--- config.mk ---
export PLATFORM = asap7
export DESIGN_NAME = tile_feeder
export DESIGN_NICKNAME = d
export VERILOG_FILES = /design/src/rtl/tile_feeder.sv
export SDC_FILE = /design/constraint.sdc
export NUM_CORES = 1
export LEC_CHECK = 0
export BUFFER_PORTS_ARGS = -buffer_cell BUFx2_ASAP7_75t_R
export CAP_MARGIN = 40
export CORE_MARGIN = 0.75
export CORE_UTILIZATION = 58
export CORNER = TC
export CTS_CLUSTER_SIZE = 8
export DETAILED_ROUTE_END_ITERATION = 6
export PLACE_DENSITY = 0.81
export SLEW_MARGIN = 15
export SYNTH_ARGS = -nofsm -noshare
export SYNTH_HDL_FRONTEND = slang
export SYNTH_SLANG_ARGS = --single-unit
--- constraint.sdc ---
# times in ps, capacitances in fF
create_clock -name i_clk -period 370 [get_ports i_clk]
set_clock_uncertainty 5 [all_clocks]
set_input_delay 18.5 -clock i_clk [delete_from_list [all_inputs] [get_ports i_clk]]
set_output_delay 18.5 -clock i_clk [all_outputs]
set_load 1 [all_outputs]
--- src/rtl/tile_feeder.sv ---
// tile_feeder: skewed west/north edge driver for an NxN systolic tile, with EN gating, zero flush and DONE pulse.
module tile_feeder #(
  parameter int N = 8,
  parameter int W = 16,
  parameter int K = 8
) (
  input  logic           i_clk,
  input  logic           i_rst,
  input  logic           i_start,
  output logic           o_busy,
  input  logic           i_in_valid,
  output logic           o_in_ready,
  input  logic [N*W-1:0] i_in_a,
  input  logic [N*W-1:0] i_in_b,
  output logic [N*W-1:0] o_a_edge,
  output logic [N*W-1:0] o_b_edge,
  output logic           o_tile_en,
  output logic           o_done
);
  localparam int BW = $clog2(K) + 1;
  localparam int FW = $clog2(2*N-2) + 1;
  typedef enum logic [1:0] {S_IDLE, S_STREAM, S_FLUSH, S_FIN} state_t;
  state_t        r_state, w_next;
  logic [BW-1:0] r_beat;
  logic [FW-1:0] r_flush;
  logic          r_busy, r_ready, r_en, r_done;
  logic          w_stream, w_flush, w_adv, w_last_beat, w_last_flush;
  assign w_stream     = r_state == S_STREAM;
  assign w_flush      = r_state == S_FLUSH;
  assign w_adv        = (r_ready & i_in_valid) | w_flush;
  assign w_last_beat  = r_beat == BW'(K-1);
  assign w_last_flush = r_flush == FW'(2*N-3);
  always_comb begin
    w_next = r_state == S_IDLE   ? (i_start ? S_STREAM : S_IDLE)
           : r_state == S_STREAM ? ((i_in_valid && w_last_beat) ? S_FLUSH : S_STREAM)
           : r_state == S_FLUSH  ? (w_last_flush ? S_FIN : S_FLUSH)
           : S_IDLE;
  end
  always_ff @(posedge i_clk) begin
    if (i_rst) begin
      r_state <= S_IDLE;
      r_beat  <= '0;
      r_flush <= '0;
      r_busy  <= 1'b0;
      r_ready <= 1'b0;
      r_en    <= 1'b0;
      r_done  <= 1'b0;
    end else begin
      r_state <= w_next;
      r_busy  <= w_next == S_STREAM || w_next == S_FLUSH;
      r_ready <= w_next == S_STREAM;
      r_en    <= w_adv;
      r_done  <= r_state == S_FIN;
      r_beat  <= r_state == S_IDLE ? '0 : (w_stream && i_in_valid && !w_last_beat) ? r_beat + 1'b1 : r_beat;
      r_flush <= !w_flush ? '0 : w_last_flush ? r_flush : r_flush + 1'b1;
    end
  end
  // lane i carries i+1 stages so the tile sees a diagonal wavefront
  for (genvar i = 0; i < N; i++) begin : g_lane
    logic [W-1:0] r_a [i+1];
    logic [W-1:0] r_b [i+1];
    always_ff @(posedge i_clk) begin
      if (i_rst) begin
        for (int s = 0; s <= i; s++) begin
          r_a[s] <= '0;
          r_b[s] <= '0;
        end
      end else if (w_adv) begin
        r_a[0] <= w_stream ? i_in_a[i*W +: W] : '0;
        r_b[0] <= w_stream ? i_in_b[i*W +: W] : '0;
        for (int s = 1; s <= i; s++) begin
          r_a[s] <= r_a[s-1];
          r_b[s] <= r_b[s-1];
        end
      end
    end
    assign o_a_edge[i*W +: W] = r_a[i];
    assign o_b_edge[i*W +: W] = r_b[i];
  end
  assign o_busy     = r_busy;
  assign o_in_ready = r_ready;
  assign o_tile_en  = r_en;
  assign o_done     = r_done;
endmodule
--- asap7_excerpts/config.mk ---
# Some lines of asap7/config.mk
# The design's config.mk overrides what is set with ?=.
export DONT_USE_CELLS          = *x1p*_ASAP7* *xp*_ASAP7*
export DONT_USE_CELLS          += SDF* ICG*
export MIN_ROUTING_LAYER       ?= M2
export MIN_CLK_ROUTING_LAYER   ?= M4
export MAX_ROUTING_LAYER       ?= M7
--- asap7_excerpts/tech.lef ---
# Some lines of asap7/lef/asap7_tech_1x_201209.lef
LAYER M2
  TYPE ROUTING ;
  DIRECTION HORIZONTAL ;
  WIDTH 0.018 ;
  PITCH 0.045 0.036 ;
END M2
LAYER M3
  TYPE ROUTING ;
  DIRECTION VERTICAL ;
  PITCH 0.036 ;
  WIDTH 0.018 ;
END M3
LAYER M4
  TYPE ROUTING ;
  DIRECTION HORIZONTAL ;
  PITCH 0.048 ;
  WIDTH 0.024 ;
END M4
LAYER M5
  TYPE ROUTING ;
  DIRECTION VERTICAL ;
  PITCH 0.048 ;
  WIDTH 0.024 ;
END M5
LAYER M6
  TYPE ROUTING ;
  DIRECTION HORIZONTAL ;
  PITCH 0.064 ;
  WIDTH 0.032 ;
END M6
LAYER M7
  TYPE ROUTING ;
  DIRECTION VERTICAL ;
  PITCH 0.064 ;
  WIDTH 0.032 ;
  TYPE ROUTING ;
  DIRECTION VERTICAL ;
END M7
# Some lines of asap7/lef/asap7sc7p5t_28_R_1x_220121a.lef
SITE asap7sc7p5t
  CLASS CORE ;
  SIZE 0.054 BY 0.270 ;
END asap7sc7p5t
--- asap7_excerpts/setRC.tcl ---
# Some lines of asap7/setRC.tcl
# kohm/um and fF/um, for estimates until the routed wires are extracted.
set_layer_rc -layer M2 -resistance 4.62311E-02 -capacitance 1.84542E-01
set_layer_rc -layer M3 -resistance 3.63251E-02 -capacitance 1.53955E-01
set_layer_rc -layer M4 -resistance 2.03083E-02 -capacitance 1.89434E-01
set_layer_rc -layer M5 -resistance 1.93005E-02 -capacitance 1.71593E-01
set_layer_rc -layer M6 -resistance 1.18619E-02 -capacitance 1.76146E-01
set_layer_rc -layer M7 -resistance 1.25311E-02 -capacitance 1.47030E-01
set_wire_rc -signal -resistance 3.23151E-02 -capacitance 1.73323E-01
set_wire_rc -clock -resistance 5.13971E-02 -capacitance 1.44549E-01
--- asap7_excerpts/cells.lib ---
/* Parts of the Liberty data used for synthesis and timing (excerpt, values as in the source). It
   holds, for a selection of cell families, the type with the most instances after synthesis of the
   first run. It also covers part of the worst setup path after synthesis of the first run. Delay
   tables are given for some arcs of that path. Units and nominal conditions, the same in each file,
   are given once. Other cells, attributes and tables are omitted. */
/* asap7/lib/NLDM/asap7sc7p5t_INVBUF_RVT_TT_nldm_220122.lib.gz */
library (asap7sc7p5t_INVBUF_RVT_TT_nldm_211120) {
  delay_model : table_lookup;
  capacitive_load_unit (1,ff);
  leakage_power_unit : "1pW";
  time_unit : "1ps";
  voltage_unit : "1V";
  input_threshold_pct_fall : 50;
  input_threshold_pct_rise : 50;
  nom_temperature : 25;
  nom_voltage : 0.7;
  output_threshold_pct_fall : 50;
  output_threshold_pct_rise : 50;
  slew_lower_threshold_pct_fall : 10;
  slew_lower_threshold_pct_rise : 10;
  slew_upper_threshold_pct_fall : 90;
  slew_upper_threshold_pct_rise : 90;
  operating_conditions (PVT_0P7V_25C) {
    process : 1;
    temperature : 25;
    voltage : 0.7;
  }
  lu_table_template (delay_template_7x7_x1) {
    variable_1 : input_net_transition;
    variable_2 : total_output_net_capacitance;
  }
  cell (INVx1_ASAP7_75t_R) {
    area : 0.04374;
    leakage_power () {
      value : 51.1588;
    }
    pin (Y) {
      direction : output;
      function : "!A";
    }
    pin (A) {
      direction : input;
      capacitance : 0.619928;
    }
  }
  cell (INVx3_ASAP7_75t_R) {
    area : 0.0729;
    pin (Y) {
      direction : output;
      function : "!A";
      timing () {
        related_pin : "A";
        timing_sense : negative_unate;
        timing_type : combinational;
        cell_rise (delay_template_7x7_x1) {
          index_1 ("5, 10, 20, 40, 80, 160, 320");
          index_2 ("1.44, 2.88, 5.76, 11.52, 23.04, 46.08, 92.16");
          values ( \
            "5.67439, 7.67368, 11.4875, 19.1466, 34.3457, 64.7798, 125.608", \
            "7.34111, 9.49277, 13.3293, 20.9663, 36.239, 66.6244, 127.381", \
            "9.74644, 12.6132, 17.0909, 24.6852, 39.9343, 70.3694, 131.102", \
            "12.9711, 17.0825, 23.2044, 32.3012, 47.6313, 77.7937, 138.528", \
            "17.4145, 23.0968, 31.5099, 44.1466, 62.6598, 93.1157, 153.597", \
            "23.4806, 31.1677, 43.0006, 60.4669, 86.3194, 123.729, 184.515", \
            "31.9777, 42.3692, 58.5089, 82.7628, 118.345, 170.344, 244.917" \
          );
        }
      }
    }
    pin (A) {
      direction : input;
      capacitance : 1.76686;
    }
  }
}
/* asap7/lib/NLDM/asap7sc7p5t_OA_RVT_TT_nldm_211120.lib.gz */
library (asap7sc7p5t_OA_RVT_TT_nldm_211120) {
  cell (OAI22x1_ASAP7_75t_R) {
    area : 0.1458;
    leakage_power () {
      value : 175.944;
    }
    pin (Y) {
      direction : output;
      function : "(!A1 * !A2) + (!B1 * !B2)";
    }
    pin (A1) {
      direction : input;
      capacitance : 1.07027;
    }
    pin (A2) {
      direction : input;
      capacitance : 1.2082;
    }
    pin (B1) {
      direction : input;
      capacitance : 0.978748;
    }
    pin (B2) {
      direction : input;
      capacitance : 1.12179;
    }
  }
}
/* asap7/lib/NLDM/asap7sc7p5t_SEQ_RVT_TT_nldm_220123.lib */
library (asap7sc7p5t_SEQ_RVT_TT_nldm_220123) {
  lu_table_template (delay_template_7x7) {
    variable_1 : input_net_transition;
    variable_2 : total_output_net_capacitance;
  }
  cell (DFFHQNx1_ASAP7_75t_R) {
    area : 0.2916;
    leakage_power () {
      value : 229.737;
    }
    pin (QN) {
      direction : output;
      function : "IQN";
      timing () {
        related_pin : "CLK";
        timing_sense : non_unate;
        timing_type : rising_edge;
        cell_fall (delay_template_7x7) {
          index_1 ("5, 10, 20, 40, 80, 160, 320");
          index_2 ("0.72, 1.44, 2.88, 5.76, 11.52, 23.04, 46.08");
          values ( \
            "45.3965, 50.6291, 58.9449, 71.3712, 92.0028, 130.155, 205.035", \
            "47.1353, 52.3665, 60.6831, 73.1098, 93.7363, 131.906, 206.78", \
            "50.4067, 55.6394, 63.9543, 76.3841, 97.0178, 135.181, 210.049", \
            "56.0443, 61.2689, 69.5821, 82.014, 102.663, 140.816, 215.688", \
            "63.7522, 69.0054, 77.3232, 89.7627, 110.403, 148.556, 223.446", \
            "74.2208, 79.4393, 87.7537, 100.194, 120.85, 159.017, 233.905", \
            "88.24, 93.4425, 101.744, 114.199, 134.848, 173.039, 247.907" \
          );
        }
      }
    }
    pin (CLK) {
      direction : input;
      capacitance : 0.474736;
    }
    pin (D) {
      direction : input;
      capacitance : 0.558822;
    }
    ff (IQN,IQNN) {
      clocked_on : "CLK";
      next_state : "!D";
    }
  }
}
* The excerpt's cells in the synthesized netlist of the first run
** Cells by type
- DFFHQNx1 :: number 1167, area 340.297 µm²
- OAI22x1 :: number 864, area 125.971 µm²
- INVx1 :: number 492, area 21.520 µm²
- INVx3 :: number 1, area 0.073 µm²
- types not in the excerpt (29) :: number 797, area 82.173 µm²
- all cells :: number 3321, area 570.034 µm²

* Worst setup path after synthesis of the first run, arc by arc
OpenSTA, ideal clock, no wires.
** Start of the path
- Kind :: register to register
- Clock arrival at the launching flip-flop :: 0.0 ps
** Arcs
- DFFHQNx1 :: timing arc CLK -> QN, transitions rise -> fall, slew at the input 0.0 ps, load capacitance 5.64 fF, arc delay 69.1 ps
- INVx3 :: timing arc A -> Y, transitions fall -> rise, slew at the input 52.4 ps, load capacitance 4.36 fF, arc delay 22.5 ps
- AO22x2 :: timing arc A1 -> Y, transitions rise -> rise, slew at the input 25.8 ps, load capacitance 1.55 fF, arc delay 27.3 ps
- AND4x2 :: timing arc D -> Y, transitions rise -> rise, slew at the input 13.3 ps, load capacitance 6.42 fF, arc delay 51.2 ps
- BUFx12f :: timing arc A -> Y, transitions rise -> rise, slew at the input 39.3 ps, load capacitance 12.02 fF, arc delay 27.7 ps
- BUFx6f :: timing arc A -> Y, transitions rise -> rise, slew at the input 15.2 ps, load capacitance 4.44 fF, arc delay 19.5 ps
- AO32x2 :: timing arc B1 -> Y, transitions rise -> rise, slew at the input 11.0 ps, load capacitance 0.56 fF, arc delay 27.5 ps
** End of the path
- Data arrival time :: 244.8 ps
- Data required time :: 344.7 ps
- Setup slack :: 99.9 ps

==> results of run 1 <==
==> final timing paths <==
kind                                                            to                         startpoint  depth (start not counted)  slack, ps
worst max register to register  g_lane[4].r_a[0][13]$_SDFFCE_PN0P_              r_state[0]$_SDFF_PP0_                          5        -19
worst min register to register  g_lane[7].r_a[1][21]$_SDFFCE_PN0P_  g_lane[7].r_a[1][5]$_SDFFCE_PN0P_                          1         38
worst max-delay path            g_lane[4].r_a[0][13]$_SDFFCE_PN0P_              r_state[0]$_SDFF_PP0_                          5        -19
worst min-delay path             g_lane[7].r_b[0][5]$_SDFFCE_PN0P_                        i_in_b[117]                          7          5
==> layout make-up <==
cell class              count  area (µm²)  area share (%)
repair buffers           2100         159            21.1
clock inverters             7        2.48           0.330
well taps                 288        8.40            1.12
clock buffers             171        54.5            7.24
inverters                 495        21.8            2.89
flip-flops and latches   1167         340            45.3
multi-input cells        1199         166            22.0
==> sequential cells by signal (all words and copies together), names as in the netlist <==
signal and flops:
r_flush 5, r_beat 4, g_lane.r_b 576, o_in_ready 1
g_lane.r_a 576, r_state 2, o_done 1, o_tile_en 1
o_busy 1
==> cells in the final DEF, fill, tap and decap left out, types with 2 or more instances in the layout <==
master / instances
OAI21x1: 2
DFFHQNx1: 1165
INVx8: 2
BUFx10: 8
XOR2x2: 2
AO22x1: 32
AND2x2: 2
AO32x1: 224
AO32x2: 32
BUFx2: 2027
NAND2x1: 3
OR3x1: 4
NAND2x2: 2
BUFx6f: 25
CKINVDCx11: 2
INVx2: 2
DFFHQNx2: 2
AND3x1: 9
OA211x2: 3
INVx1: 491
CKINVDCx16: 2
NOR2x1: 2
OA21x2: 5
BUFx3: 34
BUFx24: 5
BUFx16f: 171
OR4x1: 3
OAI22x1: 864
==> power breakdown <==
part | total (mW) | internal (mW) | switching [mW]
clock network | 4.84 | 3.14 | 1.70
registers | 3.83 | 3.82 | 0.0147
logic | 0.568 | 0.263 | 0.305
==> kinds of logic (layout without fill, tap and decap cells) <==
group,Yosys count,count (layout),synth area share (%)
xor+xnor,2,2,0.0563
buf+inv,955,2773,11.3
flops,1167,1167,59.7
simple gates,30,30,0.494
compound gates,1167,1167,28.5
==> per-stage QoR <==
step / std cells / worst slack [ps] / cell area, µm² / hold WS (ps)
6_report: 5427 / -18.8 / 752 / 5.44
4_1_cts: 4698 / 27.8 / 698 / -57.9
3_5_place_dp: 3734 / 37.4 / 584 / 37.4
5_1_grt: 5427 / -8.82 / 752 / -1.60
2_1_floorplan: 3321 / 99.9 / 570 / 10.7
3_3_place_gp: 3733 / 46.7 / 583 / 37.0
==> timing repair <==
action,in CTS,in global routing
hold endpoints to repair,299,250
setup buffers,0,6
resized for setup,0,2
setup endpoints to repair,0,65
hold buffers,786,721
==> worst max-delay path: stages, from the launching register on <==
cell	delay (ps)
DFFHQNx2	76
INVx1	37
AND4x2	48
BUFx6f	38
AO32x1	62
BUFx2	22
==> routing by layer <==
| layer | part of all wire (%) | wire [µm] | up-vias | track usage, % |
|---|---|---|---|---|
| M1 | - | - | 15200 | - |
| M2 | 29 | 4450 | 22500 | 28.0 |
| M3 | 53 | 8200 | 3967 | 26.6 |
| M4 | 12 | 1910 | 838 | 4.32 |
| M5 | 5.5 | 857 | 8 | 3.98 |
| M6 | 0.026 | 4 | 6 | 0 |
| M7 | 0.13 | 20 | - | 0 |
==> flow_summary.json, run 1 <==
{
  "status": "complete, but fails checks",
  "violations": "negative setup slack",
  "worstSetupEndpointType": "flip-flop",
  "n_fill_cell": 2723,
  "insertion_delay_ps": 121,
  "grt_util_all_layers_pct": 12.9,
  "area_delta_synth_final_pct": 31.9,
  "avgSynthCellArea_um2": 0.172,
  "grt_pass1_vias": 35100,
  "drc_errors": 0,
  "final_util_pct": 77.3,
  "drive_gt1_share_pct": 45.4,
  "critPathMaxFanout": 99,
  "drv_cap": 0,
  "grt_overflow": 0,
  "fmax_mhz": 2570,
  "antenna_cells": 0,
  "setup_viol": 29,
  "cts_tree": "done",
  "clk_pin_slew_ps": 10,
  "grt_max_degree": 140,
  "timing.final.ws_setup_ps": -18.8,
  "ios": 520,
  "finalPower_mw": 9.24,
  "period_needed_ps": 389,
  "async_flop_share_pct": 0,
  "synth.most_common_cell": "DFFHQNx1",
  "yosysWarnings": 5,
  "critPathArrivalTime_ps": 482,
  "place_congestion": 0.577,
  "core_um2": 972,
  "chipHeight_um": 32.8,
  "drv_slew": 0,
  "syn_nets": 3581,
  "postRouteAntennaNets": 0,
  "fin_crit_sh_pct": 105,
  "vias_per_cell": 7.85,
  "ys_types": 33,
  "htreeDepth": 4,
  "synth_area_um2": 570,
  "synth_flop_cell": "DFFHQNx1",
  "post_drt_wl_per_cell_um": 2.85,
  "io_buffer_count": 519,
  "dpl.hpwl_um": 6300,
  "cts-root-buf": "BUFx8",
  "fin_tns_setup_ps": -259,
  "min_path_type": "in -> reg",
  "synth_top_cell_area_share_pct": 59.7,
  "relSlewSlack_pct": 5.73,
  "synth-seq-cells": 1167,
  "netlist_top_cells_area": "DFFHQNx1 (60%), OAI22x1 (22%), AO32x1 (4.6%)",
  "die_w_um": 32.8,
  "syn_inst": 3321,
  "ir_worst_vdd_mv": 5.85,
  "die-area_um2": 1080,
  "power_density_nw_per_um2": 12300,
  "numCtsBuffers": 163,
  "drt-total-wl_um": 15400,
  "start_kind": "flip-flop",
  "drt-initial-drc-count": 1298,
  "drt_first_pass_iters": 5,
  "dr_total_vias": 42600,
  "numClockSinks": 1167,
  "synth_commonest_cells": "DFFHQNx1 (1167), OAI22x1 (864), INVx1 (492)",
  "yosysSeqAreaShare_pct": 59.7,
  "final_hold_viol_count": 0,
  "num-nets-final": 5386,
  "synth_top_area_cell": "DFFHQNx1",
  "cts_buffer_depth": 3,
  "initial_utilization_pct": 58.6,
  "worstSetupPathType": "reg -> reg",
  "worst_pin_slew_ps": 302,
  "cp.required_ps": 464,
  "grt_pass1_wl_um": 18200,
  "fp-row-count": 115,
  "leakagePower_nw": 684
}
Note: power is estimated with default switching activity, not from simulation.
==> run 2, diff against run 1 <==
Settings changed: CORE_ASPECT_RATIO set to 1.5, RECOVER_POWER set to 50.
==> run 2 against run 1 <==
The run now ends clean; sequential share of layout area decreased by 0.13 points; critical path type unchanged; non-clock buffer count up 18; critical path depth down 1; clock power barely moved; register-to-register slack better by 22 ps; flip-flop and latch count did not move; count of clock-buffer cells in the layout down 7; maximum frequency up 5.9%; wire length up 0.32%; final cell count increased by 1.5%; global-route usage increased by 0.17 points; largest power group unchanged.
==> flow_summary.json, run 2 (synthesized netlist as in run 1, its figures left out) <==
{
  "status": "completed",
  "grt_util_all_layers_pct": 13.0,
  "area_delta_synth_final_pct": 32.2,
  "fin_crit_sh_pct": 99.2,
  "min_path_cells": 7,
  "htreeDepth": 4,
  "start_kind": "flip-flop",
  "grt_max_degree": 122,
  "cp-startpoint": "r_state[0]$_SDFF_PP0_",
  "min_path_type": "in -> reg",
  "dr_total_vias": 42400,
  "final_hold_viol_count": 0,
  "cts_tree": "done",
  "cts-root-buf": "BUFx8",
  "rsz0062_at_grt": "no",
  "drv_slew": 0,
  "dpl.hpwl_um": 6410,
  "worst_pin_slew_ps": 295,
  "num-nets-final": 5404,
  "n_fill_cell": 2755,
  "die_w_um": 27.1,
  "final_cell_mix": "BUFx2 (2056), DFFHQNx1 (1167), OAI22x1 (864)",
  "ios": 520,
  "layout_commonest_cell": "BUFx2",
  "slowest_delay_ps": 77,
  "worstSetupEndpointType": "flip-flop",
  "numCtsBuffers": 163,
  "worstSetupPathType": "reg -> reg",
  "post_drt_wl_per_cell_um": 2.81,
  "vias_per_cell": 7.69,
  "drive_gt1_share_pct": 45.5,
  "fp-row-count": 141,
  "chipHeight_um": 39.9,
  "cts_buffer_depth": 3,
  "multi_input_area_um2": 165,
  "place_congestion": 0.570,
  "grt_overflow": 0,
  "die-area_um2": 1080,
  "numClockSinks": 1167,
  "hold_end": "g_lane[4].r_b[0][2]$_SDFFCE_PN0P_",
  "drt-initial-drc-count": 1320,
  "postRouteAntennaNets": 0,
  "grt_pass1_wl_um": 18500,
  "cp.required_ps": 455,
  "antenna_cells": 0,
  "seqCellArea_um2": 340,
  "crit_family": "compound AO/OA/AOI/OAI gates",
  "drt-total-wl_um": 15500,
  "postCtsHoldBufs": 801,
  "insertion_delay_ps": 127,
  "critPathArrivalTime_ps": 453,
  "ir_worst_vdd_mv": 7.08,
  "r2r_slack_ps": 3,
  "ctsResizeCount": 0,
  "fmax_mhz": 2720,
  "fin_tns_setup_ps": 0,
  "period_needed_ps": 367,
  "power_density_nw_per_um2": 12200,
  "postCtsSetupRepairBufs": 0,
  "relSlewSlack_pct": 7.90,
  "drv_cap": 0,
  "worstReg2RegStart": "r_state[0]$_SDFF_PP0_",
  "cp_num_buf_inv": 1,
  "final_cells": 5511,
  "dp.cells": 3819,
  "io_buffer_count": 519,
  "clk_pin_slew_ps": 10,
  "path_cells": "AO22x1 > NAND2x2 > BUFx5 > OAI22x1",
  "initial_utilization_pct": 58.6,
  "core_um2": 972,
  "reg_top3": "g_lane.r_a x576, g_lane.r_b x576, r_flush x5",
  "drc_errors": 0,
  "grt_pass1_vias": 35500,
  "r2r_cells": 4,
  "drt_first_pass_iters": 5,
  "setup_viol": 0,
  "cp_num_cells": 4,
  "min_from": "i_in_b[66]",
  "cp_slowest_cell": "DFFHQNx1",
  "critPathMaxFanout": 77,
  "leakagePower_nw": 679,
  "r2r_end": "g_lane[6].r_b[0][108]$_SDFFCE_PP0P_"
}
run 2: changes by cell type in the layout (fill, tap and decap cells not counted), moves of 3 or more:
cell / delta
BUFx6f: +3
BUFx2: +29
BUFx16f: -9
CKINVDCx20: +5
BUFx3: -6
BUFx24: -5
INVx1: +3
run 2: worst max-delay path by stage:
| stage | to | slack (ps) |
|---|---|---|
| 3_5_place_dp | g_lane[7].r_b[0][1]$_SDFFCE_PN0P_ | 55 |
| 6_report | g_lane[6].r_b[0][108]$_SDFFCE_PP0P_ | 3 |
| 2_1_floorplan | g_lane[5].r_b[0][0]$_SDFFCE_PN0P_ | 100 |
| 5_1_grt | g_lane[6].r_b[0][24]$_SDFFCE_PN0P_ | 9 |
| 4_1_cts | g_lane[7].r_b[0][3]$_SDFFCE_PN0P_ | 31 |
| 3_3_place_gp | g_lane[7].r_b[0][1]$_SDFFCE_PN0P_ | 59 |
run 2: layout make-up:
| type | instances | area share, % |
|---|---|---|
| multi-input cells | 1199 | 21.9 |
| clock buffers | 164 | 6.93 |
| well taps | 353 | 1.37 |
| inverters | 495 | 2.88 |
| flip-flops and latches | 1167 | 45.1 |
| repair buffers | 2118 | 20.9 |
| clock inverters | 15 | 0.816 |
run 2: power breakdown:
part           internal [mW]  switching, mW  total, mW
clock network           3.05           1.78       4.84
logic                  0.257          0.306      0.563
registers               3.82         0.0143       3.83
total                   7.13           2.10       9.23
run 2: per-stage QoR:
stage | util [%] | total power, mW | area [µm²] | hold slack, ps | setup slack, ps
after floorplan | - | 4.18 | 570 | 10.7 | 99.9
after global placement | 60.2 | 4.21 | 586 | 37.0 | 59.4
after detailed placement | 60.2 | 4.21 | 586 | 37.4 | 55.5
after CTS | 72.3 | 9.03 | 703 | -49.1 | 31.3
after global routing | 77.5 | 9.37 | 754 | -1.59 | 9.31
final | 77.5 | 9.23 | 754 | 6.29 | 2.86
run 2: worst reg2reg max path, delay by kind of cell, from the launching register on:
| family | cells | stage delay (ps) |
|---|---|---|
| AO/OA/AOI/OAI | 2 | 169 |
| AND/OR/NAND/NOR | 1 | 29 |
| buffers and inverters | 1 | 61 |
| flip-flops | 1 | 77 |
run 2: layer usage:
metal | vias up | track usage, % | wire (µm)
M1 | 15300 | - | -
M2 | 22200 | 28.8 | 4510
M3 | 4215 | 26.7 | 8050
M4 | 727 | 4.64 | 2210
M5 | 6 | 3.59 | 714
M6 | 2 | 0 | 7
M7 | - | 0 | 3
